===== src/rtl/seq_shifter_pkg.sv =====
// Shared types and width helpers for the iterative shifter.
// Op codes, FSM states and counter widths.
package seq_shifter_pkg;

  typedef enum logic [1:0] {
    OP_SLL = 2'b00,
    OP_SRL = 2'b01,
    OP_SLA = 2'b10,
    OP_SRA = 2'b11
  } op_e;

  typedef enum logic [1:0] {
    IDLE  = 2'd0,
    SHIFT = 2'd1,
    DONE  = 2'd2
  } state_e;

  // Bits needed to hold a count 0..w inclusive.
  function automatic int rem_width(int w);
    return $clog2(w + 1);
  endfunction

  // Bits needed to hold a per-cycle step 0..s inclusive.
  function automatic int k_width(int s);
    return $clog2(s + 1);
  endfunction

endpackage


===== src/rtl/seq_shifter_shift_step.sv =====
// One combinational shift step of k bits (1..STEP).
// Also flags a signed overflow for an arithmetic left step.
module shift_step
  import seq_shifter_pkg::*;
#(
  parameter int WIDTH = 9,
  parameter int STEP  = 1,
  parameter int KW    = k_width(STEP)
) (
  input  logic [WIDTH-1:0] data_i,
  input  op_e              op_i,
  input  logic [KW-1:0]    k_i,
  input  logic             sign_i,
  output logic [WIDTH-1:0] shifted_o,
  output logic             ovf_o
);

  localparam logic [WIDTH-1:0] ONES = '1;

  logic [WIDTH-1:0] top_mask;

  // Mask of the k vacated upper bits for a right shift.
  assign top_mask = ~(ONES >> k_i);

  // Shift by k with the fill the op calls for.
  always_comb begin
    shifted_o = data_i;
    unique case (op_i)
      OP_SLL, OP_SLA: shifted_o = data_i << k_i;
      OP_SRL:         shifted_o = data_i >> k_i;
      OP_SRA: begin
        shifted_o = data_i >> k_i;
        if (sign_i) shifted_o = shifted_o | top_mask;
      end
    endcase
  end

  // Overflow when any of the top k+1 bits differs from the MSB.
  always_comb begin
    ovf_o = 1'b0;
    if (op_i == OP_SLA) begin
      for (int i = 1; i < WIDTH; i++) begin
        if (i <= int'(k_i) &&
            data_i[WIDTH-1-i] != data_i[WIDTH-1])
          ovf_o = 1'b1;
      end
    end
  end

endmodule


===== src/rtl/seq_shifter.sv =====
// Iterative logical/arithmetic shifter, up to STEP bits per cycle.
// Ready/valid on both sides, one operation in flight.
module seq_shifter
  import seq_shifter_pkg::*;
#(
  parameter int WIDTH   = 9,
  parameter int SHAMT_W = 4,
  parameter int STEP    = 1
) (
  input  logic               clk,
  input  logic               rst,
  input  logic               in_valid,
  output logic               in_ready,
  input  logic [WIDTH-1:0]   in_data,
  input  logic [SHAMT_W-1:0] in_shamt,
  input  logic [1:0]         in_op,
  output logic               out_valid,
  input  logic               out_ready,
  output logic [WIDTH-1:0]   out_data,
  output logic               out_ovf,
  output logic               busy
);

  localparam int REM_W = rem_width(WIDTH);
  localparam int KW    = k_width(STEP);
  localparam logic [REM_W-1:0] STEP_R = REM_W'(STEP);
  localparam logic [REM_W-1:0] WID_R  = REM_W'(WIDTH);

  state_e           state_q;
  logic [WIDTH-1:0] data_q;
  op_e              op_q;
  logic             sign_q;
  logic             ovf_q;
  logic [REM_W-1:0] rem_q;
  logic             in_ready_q;
  logic             out_valid_q;
  logic             busy_q;

  logic [31:0]      sh_w;
  logic [REM_W-1:0] rem_d;
  logic [REM_W-1:0] k_rem;
  logic [KW-1:0]    k;
  logic [WIDTH-1:0] step_data;
  logic             step_ovf;

  // Clamp the requested amount to WIDTH; larger shifts saturate.
  always_comb begin
    sh_w  = 32'(in_shamt);
    rem_d = (sh_w > 32'(WIDTH)) ? WID_R : REM_W'(sh_w);
  end

  // Bits shifted this cycle: min(STEP, rem).
  always_comb begin
    k_rem = (rem_q < STEP_R) ? rem_q : STEP_R;
    k     = KW'(k_rem);
  end

  shift_step #(
    .WIDTH (WIDTH),
    .STEP  (STEP),
    .KW    (KW)
  ) u_step (
    .data_i    (data_q),
    .op_i      (op_q),
    .k_i       (k),
    .sign_i    (sign_q),
    .shifted_o (step_data),
    .ovf_o     (step_ovf)
  );

  // Control FSM with datapath and registered handshake outputs.
  always_ff @(posedge clk) begin
    if (rst) begin
      state_q     <= IDLE;
      data_q      <= '0;
      op_q        <= OP_SLL;
      sign_q      <= 1'b0;
      ovf_q       <= 1'b0;
      rem_q       <= '0;
      in_ready_q  <= 1'b1;
      out_valid_q <= 1'b0;
      busy_q      <= 1'b0;
    end else begin
      unique case (state_q)
        IDLE: begin
          if (in_valid) begin
            data_q     <= in_data;
            op_q       <= op_e'(in_op);
            sign_q     <= in_data[WIDTH-1];
            ovf_q      <= 1'b0;
            rem_q      <= rem_d;
            in_ready_q <= 1'b0;
            busy_q     <= 1'b1;
            if (rem_d != '0) begin
              state_q <= SHIFT;
            end else begin
              state_q     <= DONE;
              out_valid_q <= 1'b1;
            end
          end
        end
        SHIFT: begin
          data_q <= step_data;
          rem_q  <= rem_q - k_rem;
          if (op_q == OP_SLA)
            ovf_q <= ovf_q | step_ovf;
          if (rem_q == k_rem) begin
            state_q     <= DONE;
            out_valid_q <= 1'b1;
          end
        end
        DONE: begin
          if (out_ready) begin
            state_q     <= IDLE;
            out_valid_q <= 1'b0;
            busy_q      <= 1'b0;
            in_ready_q  <= 1'b1;
          end
        end
        default: begin
          state_q     <= IDLE;
          out_valid_q <= 1'b0;
          busy_q      <= 1'b0;
          in_ready_q  <= 1'b1;
        end
      endcase
    end
  end

  assign in_ready  = in_ready_q;
  assign out_valid = out_valid_q;
  assign busy      = busy_q;
  assign out_data  = data_q;
  assign out_ovf   = ovf_q;

endmodule

===== config.mk =====
export PLATFORM = asap7
export DESIGN_NAME = seq_shifter
export DESIGN_NICKNAME = d
export VERILOG_FILES = /design/src/rtl/seq_shifter_pkg.sv /design/src/rtl/seq_shifter_shift_step.sv /design/src/rtl/seq_shifter.sv
export SDC_FILE = /design/constraint.sdc
export NUM_CORES = 1
export LEC_CHECK = 0
export BUFFER_PORTS_ARGS = -buffer_cell BUFx2_ASAP7_75t_R
export CELL_PAD_IN_SITES_DETAIL_PLACEMENT = 0
export CELL_PAD_IN_SITES_GLOBAL_PLACEMENT = 1
export CORE_ASPECT_RATIO = 0.9
export CORE_MARGIN = 1
export CORE_UTILIZATION = 35
export CORNER = TC
export DETAILED_ROUTE_END_ITERATION = 7
export PLACE_DENSITY = 0.72
export SLEW_MARGIN = 25
export SYNTH_ARGS = -nofsm -noshare
export SYNTH_HDL_FRONTEND = slang
export SYNTH_HIERARCHICAL = 1
export SYNTH_MINIMUM_KEEP_SIZE = 0
export SYNTH_SLANG_ARGS = --single-unit

===== constraint.sdc =====
# times in ps, capacitances in fF
create_clock -name clk -period 290 [get_ports clk]
set_input_delay 0 -clock clk [delete_from_list [all_inputs] [get_ports clk]]
set_output_delay 0 -clock clk [all_outputs]
set_load 3 [all_outputs]

* Word-level counts from Yosys, hierarchy flattened
Cells that the tools add are included.
** Storage, ports and cells
- Flip-flop bits (word level) :: 22
- Output and inout bits :: 13
** Operators by class
- Add/subtract/negate cells :: 1
- $lt $le $gt $ge :: 3
- Equality and inequality tests :: 12
- Shift-type cells :: 3
- Multiplexer cells :: 27
- Bitwise operators :: 4
- Reductions and logical operators :: 12
** Operators by type and width (count)
- 9-bit case mux with 3 select lines :: 1
- 9-bit two-way mux :: 2
- 9-bit case mux with 2 select lines :: 1
- 4-bit two-way mux :: 3
- 1-bit two-way mux :: 10
- 2-bit inequality test, second input constant :: 5
- 9-bit NOT :: 1
- 9-bit bitwise OR :: 1
- 1-bit case mux with 3 select lines :: 3
- 3-bit AND reduction :: 3
- 9-bit by 1-bit left shift with 9-bit output :: 1
- 9-bit by 1-bit >> shifter with 9-bit output :: 1
- 9-bit by 1-bit >> shifter with 9-bit output, first input constant :: 1
- 2-bit two-way mux :: 4
- 4-bit case mux with 2 select lines :: 1
- 2-bit equality test, second input constant :: 3
- 2-bit case mux with 3 select lines :: 1
- 2-bit by 1-bit equality test with 1-bit output, second input constant :: 2
- 4-bit equality test :: 1
- 4-bit > comparator, second input constant :: 1
- 2-bit logical NOT :: 2
- 4-bit by 1-bit less-than comparator with 1-bit output, second input constant :: 1
- 2-bit AND reduction :: 2
- 4-bit AND reduction :: 1
- 10 further kinds :: 10

* Depth between registers and ports, before layout
Gate-level depths: netlist of the first run.
- Word-level depth :: 9
- Depth in mapped cells :: 8
- Mapped depth without buffers :: 8

* By module
The synthesis of the first run kept the hierarchy.
** By module, submodules not included
- seq_shifter :: times used 1, cells each 141, area an instance 17.234 sq um
- shift_step :: times used 1, cells each 39, area an instance 3.674 sq um

* Least setup slack after synthesis of the first run
OpenSTA, ideal clock, no wires.
- Kind :: reg-to-reg
- Start :: register rem_q[3]
- End :: register data_q[0] (netlist: out_data[0])
- Library setup time :: 20.1 ps
- Arrival time :: 254.6 ps
- Data required time :: 269.9 ps
- Path slack :: 15.2 ps
- Stages on the path, launching flop included :: 9
- Period minus slack after synthesis :: 274.8 ps
- Cells stage by stage :: DFFHQNx1 -> NAND3x1 -> OR2x2 -> BUFx2 -> AND3x1 -> AO21x1 -> AND3x1 -> AO21x1 -> OA211x2
** Between the ends
- Cells in the longest elaborated chain, start to end :: 8
- Elaborated cells on any way between the ends :: 10
- Those cells by class :: 1 x order compare; 3 x shift; 4 x mux; 2 x bitwise
** Ends and longest elaborated chain
- from (decl) :: line seq_shifter.sv:34 : logic [REM_W-1:0] rem_q;
- from (signal assigned) :: line seq_shifter.sv:91 : rem_q <= rem_d;
- from (signal assigned) :: line seq_shifter.sv:104 : rem_q <= rem_q - k_rem;
- 4-bit by 1-bit less-than comparator with 1-bit output (*) :: line seq_shifter.sv:54 : k_rem = (rem_q < STEP_R) ? rem_q : STEP_R;
- 4-bit two-way mux (*) :: line seq_shifter.sv:54
- named net k_rem[0] :: line seq_shifter.sv:41 : logic [REM_W-1:0] k_rem;
- 9-bit by 1-bit >> shifter with 9-bit output :: line seq_shifter_shift_step.sv:23 : assign top_mask = ~(ONES >> k_i);
- 9-bit NOT :: line seq_shifter_shift_step.sv:23
- 9-bit bitwise OR :: line seq_shifter_shift_step.sv:33 : if (sign_i) shifted_o = shifted_o | top_mask;
- 9-bit two-way mux :: line seq_shifter_shift_step.sv:33
- 9-bit case mux with 3 select lines (*) :: line seq_shifter_shift_step.sv:28 : unique case (op_i)
- named net step_data[0] :: line seq_shifter.sv:43 : logic [WIDTH-1:0] step_data;
- 9-bit case mux with 2 select lines (*) :: line seq_shifter.sv:84 : unique case (state_q)
- to (signal assigned) :: line seq_shifter.sv:87 : data_q <= in_data;
- to (signal assigned) :: line seq_shifter.sv:103 : data_q <= step_data;
- to (decl) :: line seq_shifter.sv:30 : logic [WIDTH-1:0] data_q;
Mark *: on every way through the listed nets, which the timed path passes. The rest lies on a longest branch.
A chain may end at the register's enable or synchronous reset.

* Final worst setup path of the first run
- Start :: register rem_q[2]
- End :: register data_q[5] (netlist: out_data[5])
The elaborated chain is that of the path after synthesis.

==> results.json, run 1 <==
{
  "status": "completed",
  "cts_post_setup_buffers_inserted": 0,
  "final_design_area_no_fill_um2": 26.3,
  "ctsHoldBuffers": 22,
  "ctsResizeCount": 0,
  "core.rowCount": 26,
  "globalRouteOverflowTotal": 0,
  "timing.critical_path.required_ps": 342,
  "wire_length_of_the_first_global_routing_pass_um": 748,
  "final_cell_mix": "BUFx2, INVx1, AO21x1, DFFHQNx1, AND2x2",
  "use_m4_pct": 2.33,
  "setup_viol": 0,
  "core-area_um2": 56.9,
  "final_nets": 255,
  "grt_most_used_layer": "M2",
  "worstSetupStartpointType": "flip-flop",
  "type_of_the_worst_min_delay_path": "in -> reg",
  "worst_rel_slew_slack_pct": 69.4,
  "gpl.final_weighted_congestion": 0.513,
  "synthFlopType": "DFFHQNx1",
  "syn2layout_area_growth_pct": 25.8,
  "worstMarginPinSlew_ps": 97.9,
  "placement.cell_area_um2": 24.4,
  "num_vias": 1749,
  "layout.core_utilization_pct": 46.3,
  "worst_setup_path_end_kind": "flip-flop",
  "grt_max_degree": 17,
  "p_total_mw": 0.308,
  "worst_setup_skew_after_layout_ps": 6.07,
  "clock-root-buffer": "BUFx2",
  "tritoncts_clock_tree": "built",
  "cts_max_path_buffers": 2,
  "cts_buf_count": 3,
  "routedWlPerCell_um": 1.59,
  "maxCapViolCount": 0,
  "netlist_area_um2": 20.9,
  "post_synthesis_mean_instance_area_um2": 0.116,
  "syn_inst": 180,
  "grt_pass1_vias": 1620,
  "finalCriticalPeriod_ps": 269,
  "synth-compound-area-share_pct": 30.3,
  "placement.setup.worst_slack_ps": 22.8,
  "max_fanout_on_critical_path": 9,
  "port_buffers": 31,
  "ys_ff_latch": 22,
  "clk-insertion-delay-late_ps": 51,
  "timing.critical_path.arrival_ps": 322,
  "final_hpwl_dp_um": 338,
  "die_h_um": 9.33,
  "tns_ps": 0,
  "drc": 0,
  "yosysWarnings": 33,
  "antenna_nets_post_route": 0,
  "power.static_leakage_nw": 22.6,
  "vias_per_cell": 6.09,
  "numPlacedInstances": 261,
  "postRouteWirelength_um": 457,
  "fraction_of_layout_cells_with_a_size_suffix_above_1_pct": 51.5,
  "n_diodes": 0,
  "grt_util_m3_pct": 11.4,
  "unrepaired_setup_endpoints_after_global_routing": "no",
  "drt_pass1_iterations": 4,
  "synth_nets": 199,
  "io_pins": 32,
  "synthAdderAreaFrac_pct": 0,
  "finalHoldWorstSlack_ps": 6.34,
  "clk_transition_reported_paths_ps": 39,
  "synthXorXnorAreaFrac_pct": 0.767,
  "power-per-cell-area_mw_per_mm2": 11700,
  "max-vdd-ir-drop_mv": 3.54,
  "groute.usage.overall_pct": 6.19,
  "die_x_um": 10.1,
  "postSynth.asyncResetShare_pct": 0,
  "fin_ws_ps": 20.6,
  "drt_first_iter_violations": 46,
  "initial_core_util_pct": 36.8,
  "yosysUniqueCellTypes": 30,
  "synth_comb_area_leader": "compound AO/OA/AOI/OAI gates",
  "final_period_utilization_pct": 92.9,
  "synth-seq-area-share_pct": 30.7,
  "worst-setup-path-type": "reg -> reg",
  "cts.sinks": 22,
  "simple_logic_cell_fraction_of_the_synthesized_area_pct": 26.8,
  "global_route.usage.m2_pct": 15.1,
  "dieArea_um2": 94.7,
  "final_cells": 287,
  "fmax_mhz": 3710,
  "hold_violations": 0,
  "cts_max_level": 1,
  "final-max-slew-violation-count": 0,
  "layout.cells.most_common": "BUFx2"
}
[kinds of logic after synthesis]
kind of cell | count (synthesis)
AND/OR/NAND/NOR | 60
flip-flops | 22
XOR/XNOR | 1
buffers and inverters | 38
AO/OA/AOI/OAI | 59
[synthesized netlist by cell type (2+ instances only)]
| cell type | instances | share of area, % |
|---|---|---|
| OR2x2 | 3 | 1.3 |
| AO21x2 | 7 | 3.4 |
| INVx2 | 2 | 0.56 |
| AND3x1 | 12 | 5.0 |
| AO21x1 | 22 | 9.2 |
| AND2x2 | 18 | 7.5 |
| OA21x2 | 4 | 2.0 |
| OR4x1 | 2 | 0.98 |
| INVx1 | 24 | 5.0 |
| OA211x2 | 14 | 7.8 |
| BUFx2 | 6 | 2.1 |
| AOI211x1 | 3 | 2.5 |
| NOR2x1 | 2 | 0.84 |
| NAND2x1 | 11 | 4.6 |
| DFFHQNx1 | 22 | 31 |
| AO32x1 | 5 | 2.8 |
| BUFx6f | 4 | 2.8 |
| AND4x1 | 2 | 0.98 |
| OR3x1 | 6 | 2.5 |
[layer usage]
| layer | share of wire, % | routed length, um | vias up |
|---|---|---|---|
| M6 | 0 | 0 | 0 |
| M3 | 44 | 202 | 94 |
| M2 | 43 | 196 | 905 |
| M1 | - | - | 731 |
| M7 | 0 | 0 | - |
| M4 | 9.6 | 44 | 19 |
| M5 | 3.1 | 14 | 0 |
[critical path, stage by stage (launching register included)]
cell      delay [ps]
DFFHQNx1          72
NAND3x1           27
OR2x2             25
INVx1             24
AND2x2            31
AO21x2            24
AND3x1            17
AO21x1            21
OA211x2           31
[flip-flops by register name, indices dropped and copies added, names as in the netlist]
signal / count
busy: 1
out_data: 9
state_q: 2
out_valid: 1
sign_q: 1
op_q: 2
out_ovf: 1
rem_q: 4
in_ready: 1
[report_power, final]
group / total [mW] / internal, mW / switching [mW]
clock: 0.0465 / 0.0170 / 0.0295
combinational: 0.145 / 0.0738 / 0.0707
sequential: 0.117 / 0.108 / 0.00959
total: 0.308 / 0.199 / 0.110
[area by class of cell]
cell class	count	area (um^2)
Timing Repair Buffer	62	4.65
Fill cell	325	30.6
Clock buffer	4	0.335
Tap cell	52	1.52
Multi-Input combinational cell	120	12.1
Inverter	27	1.27
Sequential cell	22	6.42
[path summary, 6_finish.rpt]
check	from	end	slack, ps	depth (start not counted)
max	rem_q[2]	out_data[5]	21	8
min	out_ready	state_q[1]	6	5
max reg2reg	rem_q[2]	out_data[5]	21	8
min reg2reg	out_valid	out_valid	58	1
No activity file was read; power rests on OpenSTA's default activity.
==> inputs of run 2 (changes only) <==
- BUFFER_PORTS_ARGS: -buffer_cell BUFx2_ASAP7_75t_R -> default
- DONT_BUFFER_PORTS: default -> 1
- PLACE_DENSITY: 0.72 -> 0.66
==> run 2 against run 1 <==
Net effect: fmax decreased by 2.7%; clock power increased by 0.9%; non-clock buffer count decreased by 8; core utilization decreased by 1.0 points; largest power group unchanged; combinational power decreased by 3%; routed wire length increased by 3.7%; register-to-register slack got worse by 8 ps; design area decreased by 2.2%; largest cell class unchanged; critical path type unchanged; die area unchanged; sequential cell count unchanged.
==> results.json, run 2 (synthesis gave the netlist of run 1 again) <==
{
  "status": "completed",
  "max-vdd-ir-drop_mv": 2.08,
  "worst-setup-path-type": "reg -> reg",
  "min_to": "state_q[0]",
  "crit-reg2reg-launch": "state_q[0]",
  "cts_max_level": 1,
  "worst_setup_path_end_kind": "flip-flop",
  "port_buffers": 0,
  "fmax_mhz": 3610,
  "final_hpwl_dp_um": 347,
  "hold_violations": 0,
  "cts_max_path_buffers": 2,
  "finalCriticalPeriod_ps": 277,
  "crit_path_top_delay_cell": "DFFHQNx1",
  "unrepaired_setup_endpoints_after_global_routing": "no",
  "core.rowCount": 26,
  "drt_pass1_iterations": 2,
  "drc": 0,
  "layout.core_utilization_pct": 45.2,
  "vias_per_cell": 6.34,
  "num_vias": 1770,
  "power.static_leakage_nw": 22.1,
  "worst_setup_skew_after_layout_ps": 4.20,
  "wire_length_of_the_first_global_routing_pass_um": 762,
  "globalRouteOverflowTotal": 0,
  "postRouteWirelength_um": 474,
  "setup_viol": 0,
  "final-max-slew-violation-count": 0,
  "tritoncts_clock_tree": "built",
  "dr_wl_m3_um": 208,
  "type_of_the_worst_min_delay_path": "in -> reg",
  "crit_chain": "INVx2, NAND2x1, AO32x1, BUFx2, AO32x1, BUFx2",
  "final_period_utilization_pct": 95.5,
  "clk-insertion-delay-late_ps": 50,
  "max_fanout_on_critical_path": 13,
  "timing.hold.worst.start": "in_shamt[2]",
  "critical_path_launch_point": "state_q[0]",
  "n_diodes": 0,
  "syn2layout_area_growth_pct": 23.0,
  "die_h_um": 9.33,
  "drt_first_iter_violations": 26,
  "clock-root-buffer": "BUFx2",
  "routedWlPerCell_um": 1.70,
  "cpPeakStageDelay_ps": 84,
  "worst_rel_slew_slack_pct": 69.9,
  "power-per-cell-area_mw_per_mm2": 11900,
  "layout.cells.most_common": "BUFx2",
  "gpl.final_weighted_congestion": 0.545,
  "grt_pass1_vias": 1685,
  "groute.usage.overall_pct": 6.23,
  "worst_hold_path.num_cells": 3,
  "worstMarginPinSlew_ps": 96.2,
  "core-area_um2": 56.9,
  "die_x_um": 10.1,
  "final_cell_mix": "BUFx2, INVx1, AO21x1, DFFHQNx1, AND2x2",
  "routed-wl-m4_um": 45,
  "timing.critical_path.required_ps": 333,
  "worst_r2r_endpoint": "rem_q[1]",
  "reg_to_reg_slack_setup_ps": 13,
  "clk_transition_reported_paths_ps": 40,
  "tns_ps": 0,
  "io_pins": 32,
  "ff2ff_path_depth": 6,
  "ctsResizeCount": 0,
  "timing.critical_path.arrival_ps": 320,
  "worstSetupStartpointType": "flip-flop",
  "fraction_of_layout_cells_with_a_size_suffix_above_1_pct": 49.8,
  "dieArea_um2": 94.7,
  "wl_m2_um": 201,
  "grt_max_degree": 17,
  "cts_buf_count": 3,
  "final_nets": 247,
  "initial_core_util_pct": 36.8,
  "maxCapViolCount": 0,
  "cts.sinks": 22,
  "largest_register_ffs": 9,
  "antenna_nets_post_route": 0
}
run 2: per-layer routing:
| metal | up-vias | share of wire [%] | track usage, % |
|---|---|---|---|
| M6 | 0 | 0 | 0 |
| M2 | 944 | 42 | 14.8 |
| M5 | 0 | 4.0 | 1.80 |
| M1 | 715 | - | - |
| M7 | - | 0 | 0 |
| M4 | 21 | 9.5 | 2.19 |
| M3 | 90 | 44 | 11.6 |
run 2: report_power, final:
part	switching, mW	internal, mW	total, mW
Sequential	0.00998	0.108	0.118
Combinational	0.0697	0.0711	0.141
Clock	0.0299	0.0170	0.0469
run 2: stage by stage:
step	hold WS (ps)	total power, mW	cells	instance area (um^2)	setup slack, ps
6_report	2.58	0.305	279	25.7	13.1
5_1_grt	2.84	0.315	279	25.7	3.91
4_1_cts	0.828	0.305	278	25.6	3.94
3_5_place_dp	-2.83	0.246	229	22.0	22.2
3_3_place_gp	-3.21	0.245	229	22.0	25.0
2_1_floorplan	10.4	0.237	180	20.9	15.2
run 2: worst max path at each step:
stage | endpoint | slack, ps | cells after the start
floorplan | out_data[0] | 15 | 8
global route | rem_q[1] | 4 | 6
detailed placement | out_data[7] | 22 | 8
CTS | out_data[0] | 4 | 9
global placement | out_data[0] | 25 | 8
finish | rem_q[1] | 13 | 6
run 2: cell type report:
| type | count | area (um^2) |
|---|---|---|
| Timing Repair Buffer | 54 | 4.07 |
| Fill cell | 325 | 31.1 |
| Sequential cell | 22 | 6.42 |
| Inverter | 27 | 1.27 |
| Tap cell | 52 | 1.52 |
| Multi-Input combinational cell | 120 | 12.1 |
| Clock buffer | 4 | 0.335 |
run 2: timing repair:
item                                   4_1_cts  5_1_grt
setup endpoints to repair                    0        1
setup buffers                                0        1
hold buffers                                45        0
endpoints found under the hold margin       20        0
run 2: worst max-delay path, delay by kind of cell, from the launching register on:
family                 cells  cell delay [ps]
AO/OA/AOI/OAI              2               57
buffers and inverters      3               72
flip-flops                 1               84
AND/OR/NAND/NOR            1               55
==> inputs of run 3 (changes only) <==
- CTS_BUF_LIST: default -> BUFx8_ASAP7_75t_R
==> run 3 against run 2 <==
Net effect: global-route usage is 0.14 points lower; register-to-register slack better by 2 ps; clock skew down 1.8 ps; worst setup slack gained 2.3 ps; largest cell class unchanged; via count shrank 6.0%; non-clock buffer count decreased by 18; sequential share of layout area up 0.97 points; first-iteration DRC count rose by 19%; critical path depth up 2; count of clock-buffer cells in the layout did not move; clock power increased by 65%; die area is the same.
==> results.json, run 3 (synthesis gave the netlist of run 1 again) <==
{
  "worst-setup-path-type": "reg -> reg",
  "dieArea_um2": 94.7,
  "power-per-cell-area_mw_per_mm2": 13300,
  "groute.usage.overall_pct": 6.10,
  "clockPowerShare_pct": 23.5,
  "worst_rel_slew_slack_pct": 70.1,
  "finalCriticalPeriod_ps": 275,
  "cts.sinks": 22,
  "final_cells": 261,
  "drc": 0,
  "fmax_mhz": 3640,
  "routedWlPerCell_um": 1.79,
  "largest_register_ffs": 9,
  "tns_ps": 0,
  "maxCapViolCount": 0,
  "fin_ws_ps": 15.4,
  "core-area_um2": 56.9,
  "final_period_utilization_pct": 94.7,
  "setup_viol": 0,
  "port_buffers": 0,
  "postRouteWirelength_um": 467,
  "placement.cell_area_um2": 22.0,
  "die_h_um": 9.33,
  "final_design_area_no_fill_um2": 24.8,
  "final-max-slew-violation-count": 0,
  "pwr-share-comb_pct": 40.4,
  "ff2ff_path_depth": 8,
  "fraction_of_layout_cells_with_a_size_suffix_above_1_pct": 45.5,
  "timing.critical_path.arrival_ps": 316,
  "tritoncts_clock_tree": "built",
  "layout.cells.most_common": "BUFx2",
  "clock-root-buffer": "BUFx8",
  "numPlacedInstances": 229,
  "grt_pass1_vias": 1587,
  "worst_setup_path_end_kind": "flip-flop",
  "drt_first_iter_violations": 31,
  "final_nets": 229,
  "cts_buf_count": 3,
  "die_x_um": 10.1,
  "status": "completed",
  "globalRouteOverflowTotal": 0,
  "power_report.internal_total_mw": 0.221,
  "initial_core_util_pct": 36.8,
  "worst_hold_path.num_cells": 2,
  "placement.setup.worst_slack_ps": 22.2,
  "worst_setup_skew_after_layout_ps": 2.39,
  "cts_max_path_buffers": 2,
  "io_pins": 32,
  "n_diodes": 0,
  "max-vdd-ir-drop_mv": 3.17,
  "hold_violations": 0,
  "unrepaired_setup_endpoints_after_global_routing": "no",
  "grt_max_degree": 17,
  "cts_post_setup_buffers_inserted": 0,
  "power.static_leakage_nw": 21.3,
  "final_hpwl_dp_um": 347,
  "drt_pass1_iterations": 3,
  "worstMarginPinSlew_ps": 95.8,
  "net-switching-power_mw": 0.108,
  "share_seq_of_total_power_pct": 36.1,
  "wire_length_of_the_first_global_routing_pass_um": 745,
  "timing.critical_path.required_ps": 331,
  "clk_transition_reported_paths_ps": 18,
  "gpl.final_weighted_congestion": 0.545,
  "num_vias": 1664,
  "cts_max_level": 1,
  "antenna_nets_post_route": 0,
  "core.rowCount": 26,
  "final_cell_mix": "BUFx2, INVx1, AO21x1, DFFHQNx1, AND2x2",
  "type_of_the_worst_min_delay_path": "in -> reg",
  "clk-insertion-delay-late_ps": 46,
  "worstSetupStartpointType": "flip-flop",
  "max_fanout_on_critical_path": 9,
  "syn2layout_area_growth_pct": 18.4,
  "p_sw_share_pct": 32.9,
  "vias_per_cell": 6.38
}
[run 3: cell count changes in the layout (fill, tap and decap cells not counted)]
cell    previous run  this run
BUFx8              0         4
BUFx4f             1         0
BUFx3              9         8
BUFx2             48        28
[run 3: path summary, 6_finish.rpt]
path / start / end / slack (ps)
worst max-delay path: rem_q[3] / out_data[3] / 15
worst min-delay path: in_valid / op_q[1] / 0.2
worst max register to register: rem_q[3] / out_data[3] / 15
worst min register to register: out_valid / out_valid / 75
[run 3: area by class of cell]
| cell class | count | area [um^2] |
|---|---|---|
| fillers | 320 | 32.1 |
| multi-input cells | 120 | 12.1 |
| flip-flops and latches | 22 | 6.42 |
| repair buffers | 36 | 2.74 |
| well taps | 52 | 1.52 |
| inverters | 27 | 1.27 |
| clock buffers | 4 | 0.700 |
[run 3: per-layer routing]
| metal | vias up | global-route usage [%] | wire, um |
|---|---|---|---|
| M1 | 679 | - | - |
| M2 | 880 | 14.7 | 199 |
| M3 | 85 | 11.3 | 204 |
| M4 | 20 | 2.15 | 45 |
| M5 | 0 | 1.53 | 17 |
| M6 | 0 | 0 | 0 |
| M7 | - | 0 | 0 |
[run 3: timing repair]
action / in CTS / in global routing
hold buffers: 28 / 0
gates resized for setup: 0 / 0
hold endpoints to repair: 20 / 0
[run 3: critical path, stage by stage, from the launching register on]
cell	delay, ps
DFFHQNx1	59
NAND3x1	32
OR2x2	28
INVx1	24
AND2x2	31
AO21x2	25
AND3x1	16
AO21x1	22
OA211x2	31
[run 3: power groups by stage]
stage | Sequential, mW | Clock [mW] | Combinational [mW]
after global placement | 0.122 | 0 | 0.124
after CTS | 0.119 | 0.0782 | 0.133
after floorplan | 0.121 | 0 | 0.116
after global routing | 0.119 | 0.0802 | 0.140
final | 0.119 | 0.0775 | 0.133
after detailed placement | 0.122 | 0 | 0.124
[run 3: through the flow]
stage,hold slack (ps),power (mW),utilization (%)
after floorplan,10.4,0.237,-
after global placement,-3.21,0.245,38.7
after detailed placement,-2.83,0.246,38.7
after CTS,0.911,0.331,43.5
after global routing,0.954,0.340,43.5
final,0.180,0.329,43.5
